`src/rtl/mem_stage_ctrl.sv`:
```
// Memory-stage sequencer: drives a variable-latency data memory over req/ack, stalls the
// upstream pipeline while an access is outstanding, resolves branches and tracks errors.
module mem_stage_ctrl #(
  parameter int unsigned TIMEOUT     = 16,
  parameter int unsigned STALL_CNT_W = 32
) (
  input  logic                   clk,
  input  logic                   reset,
  input  logic                   EX_Mem_MemRead,
  input  logic                   EX_Mem_MemWrite,
  input  logic                   EX_Mem_Branch,
  input  logic                   EX_Mem_Zero,
  input  logic [63:0]            EX_Mem_ALU_Rslt,
  input  logic [63:0]            EX_Mem_ForwardB_MUX,
  output logic                   mem_req,
  output logic                   mem_we,
  output logic [63:0]            mem_addr,
  output logic [63:0]            mem_wdata,
  input  logic                   mem_ack,
  input  logic [63:0]            mem_rdata,
  output logic                   stall,
  output logic [63:0]            rdata,
  output logic                   rdata_valid,
  output logic                   PCSrc,
  output logic                   flush,
  input  logic                   err_clr,
  output logic                   misalign_err,
  output logic                   timeout_err,
  output logic [STALL_CNT_W-1:0] stall_cnt
);

  localparam int unsigned TO_W = $clog2(TIMEOUT);

  typedef enum logic [1:0] {IDLE, WAIT, DONE} state_t;

  state_t          state, state_nxt;
  logic [TO_W-1:0] tcnt, tcnt_nxt;
  logic            req_nxt, we_nxt, rvalid_nxt;
  logic [63:0]     addr_nxt, wdata_nxt, rdata_nxt;
  logic            stall_int, mis_evt, to_evt;
  logic            access, misaligned;

  assign access     = EX_Mem_MemRead | EX_Mem_MemWrite;
  assign misaligned = access & (EX_Mem_ALU_Rslt[2:0] != 3'd0);

  // Reset gating keeps the pipeline-control outputs quiet while the block is held in reset.
  assign stall = stall_int & ~reset;
  assign PCSrc = EX_Mem_Branch & EX_Mem_Zero & ~stall_int & ~reset;
  assign flush = PCSrc;

  // Next-state and next values of the registered memory-side outputs
  always_comb begin
    state_nxt  = state;
    tcnt_nxt   = tcnt;
    req_nxt    = mem_req;
    we_nxt     = mem_we;
    addr_nxt   = mem_addr;
    wdata_nxt  = mem_wdata;
    rdata_nxt  = rdata;
    rvalid_nxt = 1'b0;
    stall_int  = 1'b0;
    mis_evt    = 1'b0;
    to_evt     = 1'b0;
    case (state)
      IDLE: begin
        if (misaligned) begin
          mis_evt = 1'b1;
        end else if (access) begin
          stall_int = 1'b1;
          state_nxt = WAIT;
          req_nxt   = 1'b1;
          we_nxt    = EX_Mem_MemWrite;
          addr_nxt  = EX_Mem_ALU_Rslt;
          wdata_nxt = EX_Mem_ForwardB_MUX;
          tcnt_nxt  = '0;
        end
      end
      WAIT: begin
        stall_int = 1'b1;
        if (mem_ack) begin
          req_nxt    = 1'b0;
          rdata_nxt  = mem_we ? rdata : mem_rdata;
          rvalid_nxt = ~mem_we;
          state_nxt  = DONE;
        end else if (tcnt == TO_W'(TIMEOUT - 1)) begin
          req_nxt    = 1'b0;
          to_evt     = 1'b1;
          rdata_nxt  = '0;
          rvalid_nxt = ~mem_we;
          state_nxt  = DONE;
        end else begin
          tcnt_nxt = tcnt + TO_W'(1);
        end
      end
      DONE:    state_nxt = IDLE;
      default: state_nxt = IDLE;
    endcase
  end

  always_ff @(posedge clk or posedge reset) begin
    if (reset) begin
      state        <= IDLE;
      tcnt         <= '0;
      mem_req      <= 1'b0;
      mem_we       <= 1'b0;
      mem_addr     <= '0;
      mem_wdata    <= '0;
      rdata        <= '0;
      rdata_valid  <= 1'b0;
      misalign_err <= 1'b0;
      timeout_err  <= 1'b0;
      stall_cnt    <= '0;
    end else begin
      state       <= state_nxt;
      tcnt        <= tcnt_nxt;
      mem_req     <= req_nxt;
      mem_we      <= we_nxt;
      mem_addr    <= addr_nxt;
      mem_wdata   <= wdata_nxt;
      rdata       <= rdata_nxt;
      rdata_valid <= rvalid_nxt;
      // A new error event takes priority over a coincident clear
      if (mis_evt)      misalign_err <= 1'b1;
      else if (err_clr) misalign_err <= 1'b0;
      if (to_evt)       timeout_err  <= 1'b1;
      else if (err_clr) timeout_err  <= 1'b0;
      if (stall_int && (stall_cnt != {STALL_CNT_W{1'b1}}))
        stall_cnt <= stall_cnt + STALL_CNT_W'(1);
    end
  end

endmodule

```
`config.mk`:
```
export PLATFORM = ihp-sg13g2
export DESIGN_NAME = mem_stage_ctrl
export DESIGN_NICKNAME = d
export VERILOG_FILES = /design/src/rtl/mem_stage_ctrl.sv
export SDC_FILE = /design/constraint.sdc
export NUM_CORES = 1
export LEC_CHECK = 0
export BUFFER_PORTS_ARGS = -buffer_cell sg13g2_buf_2
export CORE_MARGIN = 17
export CORE_UTILIZATION = 44
export CTS_CLUSTER_SIZE = 7
export DETAILED_ROUTE_END_ITERATION = 10
export GPL_TIMING_DRIVEN = 0
export PLACE_DENSITY = 0.77
export SYNTH_ARGS = -nofsm -noshare
export SYNTH_HDL_FRONTEND = slang
export SYNTH_SLANG_ARGS = --single-unit
```
`constraint.sdc`:
```
create_clock -name clk -period 4.5 [get_ports clk]
set_input_delay 0.45 -clock clk [delete_from_list [all_inputs] [get_ports clk]]
set_output_delay 0.45 -clock clk [all_outputs]
set_load 0.05 [all_outputs]
```
# After elaboration in Yosys (flattened, before gate mapping)
# Index checks and enable logic that the tools add are counted.
# op_classes
addsub	2
n_eq_ne	9
n_mux	32
bitwise	10
reduce_logical	12
# op_table
cell	n
two-way mux 64 bit	3
adder 32 x 1 -> 32 bit, second input constant	1
!= test 32 bit, second input constant	1
two-way mux 1 bit	17
two-way mux 4 bit	4
!= test 2 bit, second input constant	5
AND reduction 3 bit	3
two-way mux 2 bit	4
case mux 4 bit (2 select lines)	1
nonzero test 2 bit	4
AND 1 bit	5
AND reduction 5 bit	1
adder 4 x 1 -> 4 bit, second input constant	1
== test 4 bit, second input constant	1
inverter 1 bit	4
case mux 1 bit (2 select lines)	2
case mux 2 bit (2 select lines)	1
AND reduction 4 bit	1
!= test 3 bit, second input constant	1
nonzero test 3 bit	1
== test 2 x 1 -> 1 bit, second input constant	1
logical NOT 2 bit	1
logical AND 1 bit	1
OR 1 bit	1
# totals
reg_bits	235
in_bits	200
out_inout_bits	232
word_cells	76

# Logic depth before layout (Yosys ltp)
# Gate-level depths: netlist (run 1).
# depth
depth_word	7
mapped_depth	8
ltp_nobuf	5

# Worst setup path before layout (run 1)
# Ideal clock, no wire load.
# synth_path
path_type	input to output
start	input EX_Mem_MemRead
end	output flush
arrival_ps	1696
setup_slack_ps	2354
cell_stages	6
path_cell_list	nor2_1 -> or3_1 -> buf_4 -> nand2_1 -> nor3_1 -> buf_1
# synth_between
elab_chain_cells	7
word_cells_on_any_way	8
classes_between	3 x mux; 5 x bitwise
# synth_rtl
item	line_no	text
start: declaration	9	input logic EX_Mem_MemRead,
OR 1 bit (*)	43	assign access = EX_Mem_MemRead | EX_Mem_MemWrite;
two-way mux 1 bit / AND 1 bit (equally long branches)	68, 44	
two-way mux 1 bit (*)	66	if (misaligned) begin
case mux 1 bit (2 select lines) (*)	64	case (state)
inverter 1 bit (*)	48	assign PCSrc = EX_Mem_Branch & EX_Mem_Zero & ~stall_int & ~reset;
AND 1 bit (*) (2 in series)	48	
end: declaration	25	output logic flush,
# Mark *: on every way between the ends. The rest lies on a longest branch, timed or not.

# Worst setup path after layout (run 1)
# layout_path
start	register state[1]
end	output flush
# layout_between
elab_chain_cells	5
word_cells_on_any_way	6
classes_between	1 x eq/ne; 1 x mux; 3 x bitwise; 1 x reduce/logical
# layout_rtl
item	line_no	text
start: declaration	36	state_t state, state_nxt;
start signal: assignment	114	state <= state_nxt;
== test 2 x 1 -> 1 bit / logical NOT 2 bit (equally long branches)	64	
case mux 1 bit (2 select lines) (*)	64	
inverter 1 bit (*)	48	
AND 1 bit (*) (2 in series)	48	
# Marks and branches as above.

==> results of run 1 <==
==> worst max-delay path, delay by kind of cell, from the launching register on <==
kind                   cells  cell delay (ps)
buffers and inverters      4              530
and+or+nand+nor            3              450
DFF                        1              210
==> power breakdown <==
part | internal, W | switching [W] | total, W
sequential | 0.00353 | 0.000194 | 0.00373
clock | 0.00145 | 0.000656 | 0.00210
combinational | 0.000564 | 0.00126 | 0.00182
total | 0.00554 | 0.00211 | 0.00765
==> cell families (layout without fill, tap and decap cells) <==
kind of cell	Yosys count	in the layout
simple gates	167	167
flops	235	235
mux	135	135
buf+inv	120	682
xor+xnor	19	19
compound gates	86	86
==> worst paths after layout <==
check                           slack, ps  depth (start not counted)                    start                        end
worst min-delay path                  270                          1  mem_addr[1]$_DFFE_PP0P_    mem_addr[1]$_DFFE_PP0P_
worst max register to register       2760                         10     state[1]$_DFFE_PP0P_      rdata[25]$_DFFE_PP0P_
worst max-delay path                 2550                          7     state[1]$_DFFE_PP0P_                      flush
worst min register to register        270                          1  mem_addr[1]$_DFFE_PP0P_    mem_addr[1]$_DFFE_PP0P_
max in group asynchronous            2950                          7                    reset  mem_wdata[16]$_DFFE_PP0P_
min in group asynchronous             760                          4                    reset      rdata[35]$_DFFE_PP0P_
==> cells in the mapped netlist <==
master    count
nand4_1      14
a21oi_1      12
nor3_2        2
nor2_1       13
and4_1        4
nor2b_1       6
a21oi_2       1
nor4_2        2
o21ai_1      68
buf_2        23
inv_1        71
dfrbpq_1    235
buf_1        12
nor3_1        7
nand2_1      18
or2_1         1
nand3_1      75
and2_1       10
buf_8         3
mux2_1      135
a22oi_1       2
a21o_1        3
buf_4        11
nor4_1        3
or3_1         3
xnor2_1      13
nand2b_1      4
and3_1        4
xor2_1        6
and4_2        1
==> area by class of cell <==
type	count	area, um^2
inverter	71	388
timing repair buffer	512	4500
sequential	235	11500
buffer	49	526
clock buffer	50	2050
multi-input combinational	407	5110
fill	1894	15100
==> per-layer routing <==
metal   part of all wire (%)  track usage [%]
Metal5                     0                0
Metal4                  0.85           0.0637
Metal3                    47             17.2
Metal2                    52             24.4
==> state kept, by name (all words and copies together) (netlist names) <==
register	cells
mem_addr	64
mem_req	1
mem_wdata	64
mem_we	1
misalign_err	1
rdata	64
rdata_valid	1
stall_cnt	32
state	2
tcnt	4
timeout_err	1
==> stage by stage <==
stage / utilization (%) / std cells
final: 61.5 / 1324
after global routing: 61.5 / 1324
after CTS: 61.5 / 1324
after detailed placement: 56.3 / 1274
after global placement: 54.7 / 1192
after floorplan: - / 762
==> impl_metrics.env, run 1 <==
export IMPL_synth_area_um2=17500
export IMPL_fin_ws_ps=2550
export IMPL_hpwl_mm=35.3
export IMPL_yosys_top_cells_area="dfrbpq_1, mux2_1, nand3_1, o21ai_1, inv_1"
export IMPL_clkLatencyLatePin_ps=300
export IMPL_crit_arrival_ps=1500
export IMPL_cts_buffers=43
export IMPL_synth_compound_area_share_pct=4.56
export IMPL_post_route_drc_count=0
export IMPL_cp_end_kind="primary output"
export IMPL_pre_cts_ws_ps=2390
export IMPL_cp_max_fo=8
export IMPL_slew_headroom_pct=88.8
export IMPL_synthDominantCellAreaShare_pct=65.7
export IMPL_vias=7535
export IMPL_muxShareOfSynthArea_pct=14.0
export IMPL_first_pass_iters=4
export IMPL_place_gp_congestion=0.632
export IMPL_synth_largest_area_cell="dfrbpq_1"
export IMPL_fin_skew_ps=6.56
export IMPL_synth_comb_area_leader="multiplexers"
export IMPL_required_ps=4050
export IMPL_cts_hold_buf=0
export IMPL_cp_slowest_cell="dfrbpq_1"
export IMPL_ir_drop_v=0.00532
export IMPL_path_class="reg -> out"
export IMPL_pin_count=432
export IMPL_setup_viol=0
export IMPL_wire_per_inst_um=33.1
export IMPL_start_util_pct=44.8
export IMPL_drv_cap=0
export IMPL_seq_area_frac_synth_pct=65.7
export IMPL_area_growth_pct=37.3
export IMPL_grt_pass1_wl_mm=63.9
export IMPL_period_minus_slack_ps=1950
export IMPL_startpoint_type="flip-flop"
export IMPL_clock_path_buffers=3
export IMPL_wl_metal4_um=373
export IMPL_drv_fanout=0
export IMPL_port_buffer_count=430
export IMPL_design_area_um2=24100
export IMPL_drt_iter0_drc=369
export IMPL_status="completed"
export IMPL_numClockSinks=235
export IMPL_path_cells="nand2b_1 > buf_1 > buf_1 > nand2_1 > nor3_1 > buf_1 > buf_2"
export IMPL_leakagePower_nw=1140
export IMPL_ys_types=30
export IMPL_antenna_cells=0
export IMPL_hold_path_class="reg -> reg"
export IMPL_synth_xor_area_share_pct=1.57
export IMPL_grt_util_all_layers_pct=10.2
export IMPL_viasPerCell=5.69
export IMPL_core_area_um2=39200
export IMPL_antenna_found_initial=0
export IMPL_routed_wl_metal3_mm=20.6
export IMPL_htreeDepth=3
export IMPL_whs_ps=270
export IMPL_metal2Wirelength_mm=22.8
export IMPL_synth_cells=762
export IMPL_power_w=0.00765
export IMPL_syn_nets=962
export IMPL_taps=0
export IMPL_path_common_cell="buf_1"
export IMPL_cts_tree="done"
export IMPL_yosysWarnings=1
export IMPL_layout_common_cells="buf_2, dfrbpq_1, mux2_1, buf_1, nand3_1"
export IMPL_placed_area_um2=22000
export IMPL_rsz0062_at_grt="no"
export IMPL_nNetsFinal=1519
export IMPL_clk_transition_reported_paths_ps=20
export IMPL_totalWireLength_mm=43.8
export IMPL_syn_area_per_cell_um2=23.0
export IMPL_yosys_area_share_simple_pct=9.03
export IMPL_grt_max_degree=9
export IMPL_cts_setup_buffers=0
export IMPL_period_share_pct=43.2
export IMPL_cts_resized_gates=0
export IMPL_tightest_slew_ps=281
export IMPL_ys_seq_elements=235
export IMPL_ant_nets=0
export IMPL_powerDensity_nw_per_um2=318
export IMPL_drv_slew=0
export IMPL_grt_ovfl_total=0
export IMPL_final_layout_size_suffix_gt1_share_pct=39.6
export IMPL_hold_viol=0
export IMPL_layout_commonest_cell="buf_2"
export IMPL_fp_dieW_um=234
export IMPL_die_area_um2=54600
export IMPL_num_rows=52
export IMPL_max_freq_mhz=514
export IMPL_grt_pass1_vias=8326
export IMPL_critPathMaxStageDelay_ps=210
export IMPL_cts_root_buf="buf_8"
export IMPL_fp_dieH_um=234
export IMPL_finalSetupTns_ps=0
No activity file was read; power rests on OpenSTA's default activity.
==> inputs of run 2 (changes only) <==
CORE_UTILIZATION = 45   (was 44)
PLACE_DENSITY = 0.76   (was 0.77)
clock period = 2 ns   (was 4.5 ns; I/O delays follow)
==> impl_metrics.env, run 2 (same netlist as run 1, synthesis figures left out) <==
export IMPL_drv_slew=0
export IMPL_hpwl_mm=35.2
export IMPL_grt_pass1_wl_mm=64.1
export IMPL_crit_arrival_ps=1840
export IMPL_grt_pass1_vias=8346
export IMPL_cts_hold_buf=0
export IMPL_final_layout_size_suffix_gt1_share_pct=39.6
export IMPL_grt_util_all_layers_pct=10.5
export IMPL_tightest_slew_ps=300
export IMPL_port_buffer_count=430
export IMPL_cp_slowest_cell="buf_1"
export IMPL_setup_viol=0
export IMPL_grt_max_degree=9
export IMPL_vias=7498
export IMPL_cts_root_buf="buf_8"
export IMPL_period_share_pct=83.3
export IMPL_pin_count=432
export IMPL_multi_input_area_um2=5110
export IMPL_antenna_found_initial=0
export IMPL_totalWireLength_mm=43.4
export IMPL_fp_dieH_um=231
export IMPL_drv_fanout=0
export IMPL_viasPerCell=5.67
export IMPL_placed_area_um2=22000
export IMPL_fp_dieW_um=231
export IMPL_antenna_cells=0
export IMPL_required_ps=2170
export IMPL_metal2Wirelength_mm=21.7
export IMPL_taps=0
export IMPL_rsz0062_at_grt="no"
export IMPL_whs_ps=76.4
export IMPL_fin_skew_ps=6.88
export IMPL_layout_common_cells="buf_2, dfrbpq_1, mux2_1, buf_1, nand3_1"
export IMPL_cp_end_kind="flip-flop"
export IMPL_ir_drop_v=0.0139
export IMPL_startpoint_type="flip-flop"
export IMPL_powerDensity_nw_per_um2=714
export IMPL_clock_path_buffers=3
export IMPL_routed_wl_metal3_mm=20.8
export IMPL_ant_nets=0
export IMPL_post_route_drc_count=0
export IMPL_core_area_um2=37900
export IMPL_htreeDepth=3
export IMPL_clkLatencyLatePin_ps=300
export IMPL_hold_path_class="in -> reg"
export IMPL_layout_commonest_cell="buf_2"
export IMPL_largestRegisters="mem_addr: 64 flops, mem_wdata: 64 flops, rdata: 64 flops"
export IMPL_clk_transition_reported_paths_ps=20
export IMPL_wl_metal4_um=873
export IMPL_start_util_pct=46.2
export IMPL_die_area_um2=53500
export IMPL_design_area_um2=24100
export IMPL_cts_resized_gates=0
export IMPL_wire_per_inst_um=32.8
export IMPL_finalSetupTns_ps=0
export IMPL_cts_tree="done"
export IMPL_fillers=1821
export IMPL_max_freq_mhz=600
export IMPL_num_rows=51
export IMPL_slew_headroom_pct=88.0
export IMPL_drt_iter0_drc=326
export IMPL_cts_setup_buffers=0
export IMPL_hold_viol=0
export IMPL_critPathMaxStageDelay_ps=240
export IMPL_path_cells="nor4_1 > buf_2 > buf_8 > buf_1 > buf_2 > buf_1 > mux2_1"
export IMPL_numClockSinks=235
export IMPL_leakagePower_nw=1060
export IMPL_place_gp_congestion=0.630
export IMPL_grt_ovfl_total=0
export IMPL_period_minus_slack_ps=1670
export IMPL_area_growth_pct=37.3
export IMPL_nNetsFinal=1518
export IMPL_cp_max_fo=8
export IMPL_first_pass_iters=5
export IMPL_status="completed"
export IMPL_seq_area_um2=11500
export IMPL_cts_buffers=43
export IMPL_drv_cap=0
export IMPL_path_class="reg -> reg"
export IMPL_power_w=0.0172
[run 2: final cells by class]
class	instances	area share (%)
clock buffers	50	8.51
multi-input cells	407	21.2
plain buffers	49	2.19
repair buffers	511	18.6
flip-flops and latches	235	47.8
inverters	71	1.63
[run 2: per-layer routing]
layer / GRT usage, % / part of all wire [%] / vias to the layer above
Metal1: - / - / 3929
Metal2: 24.6 / 50 / 3479
Metal3: 17.9 / 48 / 86
Metal4: 0.228 / 2.0 / 4
Metal5: 0 / 0.032 / -
[run 2: stage by stage]
step,cells,util (%),setup slack (ps)
after floorplan,762,-,354
after global placement,1192,56.5,29.2
after detailed placement,1273,58.1,69.6
after CTS,1323,63.5,315
after global routing,1323,63.5,171
final,1323,63.5,334
[run 2: worst paths after layout]
| kind | startpoint | end | slack, ps | depth (start not counted) |
|---|---|---|---|---|
| setup / recovery | state[1]$_DFFE_PP0P_ | mem_wdata[18]$_DFFE_PP0P_ | 330 | 7 |
| hold / removal | mem_rdata[12] | rdata[12]$_DFFE_PP0P_ | 80 | 3 |
| setup reg to reg | state[1]$_DFFE_PP0P_ | mem_wdata[18]$_DFFE_PP0P_ | 330 | 7 |
| hold reg to reg | mem_addr[0]$_DFFE_PP0P_ | mem_addr[0]$_DFFE_PP0P_ | 270 | 1 |
| max in group asynchronous | reset | rdata[62]$_DFFE_PP0P_ | 820 | 7 |
| min in group asynchronous | reset | mem_wdata[9]$_DFFE_PP0P_ | 420 | 4 |
[run 2: worst max-delay path: cells and delay by family (launching register included)]
kind / cells / cell delay [ps]
buffers and inverters: 5 / 950
DFF: 1 / 200
and+or+nand+nor: 1 / 160
muxes: 1 / 230
[run 2: power by group]
group,switching [W],total (W),internal (W)
Combinational,0.00284,0.00411,0.00127
Clock,0.00146,0.00472,0.00326
Sequential,0.000429,0.00838,0.00795
Total,0.00473,0.0172,0.0125
==> inputs of run 3 (changes only) <==
ABC_AREA = 1   (was unset)
PLACE_DENSITY = 0.79   (was 0.76)
clock period = 1.45 ns   (was 2 ns; I/O delays follow)
==> impl_metrics.env, run 3 <==
export IMPL_clkLatencyLatePin_ps=300
export IMPL_synth_most_common_cell="dfrbpq_1"
export IMPL_synth_cells=842
export IMPL_synth_largest_area_cell="dfrbpq_1"
export IMPL_grt_pass1_vias=8849
export IMPL_antenna_found_initial=0
export IMPL_grt_ovfl_total=0
export IMPL_hold_path_class="in -> reg"
export IMPL_area_growth_pct=46.0
export IMPL_yosysWarnings=1
export IMPL_violations="setup timing"
export IMPL_grt_pass1_wl_mm=69.6
export IMPL_r2r_end="stall_cnt[21]$_DFFE_PP0P_"
export IMPL_setup_viol=32
export IMPL_syn_nets=1042
export IMPL_cts_buffers=43
export IMPL_layout_common_cells="buf_2, dfrbpq_1, buf_1, mux2_1, nand3_1"
export IMPL_place_gp_congestion=0.612
export IMPL_largestRegisters="mem_addr: 64 flops, mem_wdata: 64 flops, rdata: 64 flops"
export IMPL_synth_compound_area_share_pct=4.04
export IMPL_synth_area_um2=17800
export IMPL_num_rows=52
export IMPL_period_minus_slack_ps=2140
export IMPL_r2r_start="stall_cnt[0]$_DFFE_PP0P_"
export IMPL_tightest_slew_ps=330
export IMPL_port_buffer_count=431
export IMPL_ys_flop_type="dfrbpq_1"
export IMPL_placedCellCount=1357
export IMPL_final_util_pct=66.7
export IMPL_viasPerCell=5.75
export IMPL_cp_end_kind="flip-flop"
export IMPL_clock_path_buffers=3
export IMPL_htreeDepth=3
export IMPL_stdcell_count=1497
export IMPL_seq_area_frac_synth_pct=64.5
export IMPL_synth_common_cells="dfrbpq_1, mux2_1, nand3_1, inv_1, o21ai_1"
export IMPL_hpwl_mm=36.3
export IMPL_fin_skew_ps=7.44
export IMPL_yosys_top_cells_area="dfrbpq_1, mux2_1, nand3_1, o21ai_1, inv_1"
export IMPL_fp_dieW_um=233
export IMPL_die_area_um2=54300
export IMPL_slew_headroom_pct=86.8
export IMPL_numClockSinks=235
export IMPL_ant_nets=0
export IMPL_crit_arrival_ps=2320
export IMPL_rsz0062_at_grt="yes"
export IMPL_required_ps=1630
export IMPL_syn_area_per_cell_um2=21.2
export IMPL_synth_comb_area_leader="multiplexers"
export IMPL_powerDensity_nw_per_um2=1230
export IMPL_cts_tree="done"
export IMPL_muxShareOfSynthArea_pct=12.7
export IMPL_drv_cap=0
export IMPL_ys_types=24
export IMPL_grt_util_all_layers_pct=11.2
export IMPL_ys_seq_elements=235
export IMPL_critPathCapture="stall_cnt[21]$_DFFE_PP0P_"
export IMPL_antenna_cells=0
export IMPL_period_share_pct=148
export IMPL_core_area_um2=39100
export IMPL_hold_viol=0
export IMPL_ir_drop_v=0.0162
export IMPL_power_w=0.0321
export IMPL_nNetsFinal=1686
export IMPL_layout_commonest_cell="buf_2"
export IMPL_max_freq_mhz=467
export IMPL_cts_root_buf="buf_8"
export IMPL_synthDominantCellAreaShare_pct=64.5
export IMPL_first_pass_iters=5
export IMPL_worstRegToRegCells=16
export IMPL_r2r_setup_slack_ps=-690
export IMPL_drv_fanout=0
export IMPL_startpoint_type="flip-flop"
export IMPL_final_layout_size_suffix_gt1_share_pct=41.7
export IMPL_pin_count=432
export IMPL_vias=8607
export IMPL_clk_transition_reported_paths_ps=30
export IMPL_drv_slew=0
export IMPL_yosys_area_share_simple_pct=12.0
export IMPL_drt_iter0_drc=517
export IMPL_path_class="reg -> reg"
export IMPL_fin_ws_ps=-690
export IMPL_status="complete, but fails checks"
export IMPL_startpoint="stall_cnt[0]$_DFFE_PP0P_"
export IMPL_fp_dieH_um=233
export IMPL_grt_max_degree=9
export IMPL_start_util_pct=45.7
export IMPL_leakagePower_nw=1070
export IMPL_post_route_drc_count=0
export IMPL_totalWireLength_mm=49.6
export IMPL_wire_per_inst_um=33.1
export IMPL_synth_xor_area_share_pct=1.38
export IMPL_taps=0
export IMPL_cp_max_fo=5
## run 3: cell count changes in the layout (fill, tap and decap cells not counted), moves of 9 or more
| cell | before | now |
|---|---|---|
| and2_1 | 10 | 1 |
| buf_1 | 93 | 149 |
| buf_8 | 13 | 39 |
| dfrbpq_1 | 235 | 225 |
| dfrbpq_2 | 0 | 10 |
| inv_1 | 70 | 93 |
| mux2_1 | 135 | 125 |
| nand2_1 | 18 | 41 |
| nand2_2 | 0 | 34 |
| nand3_1 | 75 | 101 |
## run 3: area by class of cell
cell class,instances,area (um^2)
repair buffers,599,5760
inverters,100,579
clock buffers,56,2090
flip-flops and latches,235,11500
fillers,1705,13000
plain buffers,49,599
multi-input cells,458,5480
## run 3: cell families after synthesis
family | after synthesis
DFF | 235
AOI/OAI and AO/OA | 79
xor gates and xnor gates | 17
and+or+nand+nor | 237
muxes | 125
buffers and inverters | 149
## run 3: timing repair
action                                  CTS  global route
hold buffers                              4             0
endpoints found under the setup margin  212           143
endpoints found under the hold margin     4             0
setup buffers                            66            19
pin swaps                                25            26
resized for setup                        97            70
## run 3: worst min path at each step
stage	slack, ps	from	depth (start not counted)	end
after floorplan	230	err_clr	1	timeout_err$_DFFE_PP0P_
after global placement	270	mem_addr[0]$_DFFE_PP0P_	1	mem_addr[0]$_DFFE_PP0P_
after detailed placement	270	mem_addr[0]$_DFFE_PP0P_	1	mem_addr[0]$_DFFE_PP0P_
after CTS	2	mem_rdata[16]	3	rdata[16]$_DFFE_PP0P_
after global routing	0.6	mem_rdata[16]	3	rdata[16]$_DFFE_PP0P_
final	20	mem_rdata[3]	3	rdata[3]$_DFFE_PP0P_
## run 3: routing by layer
layer	part of all wire [%]	wire length [um]	track usage, %
Metal2	52	25700	27.3
Metal3	45	22500	18.2
Metal4	2.6	1290	0.240
Metal5	0.059	29	0
## run 3: worst max-delay path, stage by stage, from the launching register on
cell and delay, ps:
dfrbpq_2 200, nand3_1 120, nor3_2 130, nand4_1 180
nor3_2 110, nand4_1 140, nor3_2 110, buf_1 100
nand4_1 170, nor3_2 120, nand4_1 180, buf_4 140
nand2_2 70, buf_8 90, buf_1 70, nand2_2 50
nand2_1 50
## run 3: power breakdown
group          switching (W)  internal, W
Combinational        0.00743      0.00448
Clock                0.00209      0.00454
Sequential          0.000919       0.0126
## run 3: metrics by stage
step                      hold WS, ps  setup slack [ps]  cell area [um^2]  TNS, ps
after floorplan                   227              -492             17900   -14910
after CTS                        1.70              -603             25500   -18340
after detailed placement          268              -999             22400  -120010
after global routing            0.564              -806             26000   -25060
after global placement            266              -703             21800   -97210
final                            17.8              -690             26000   -20790
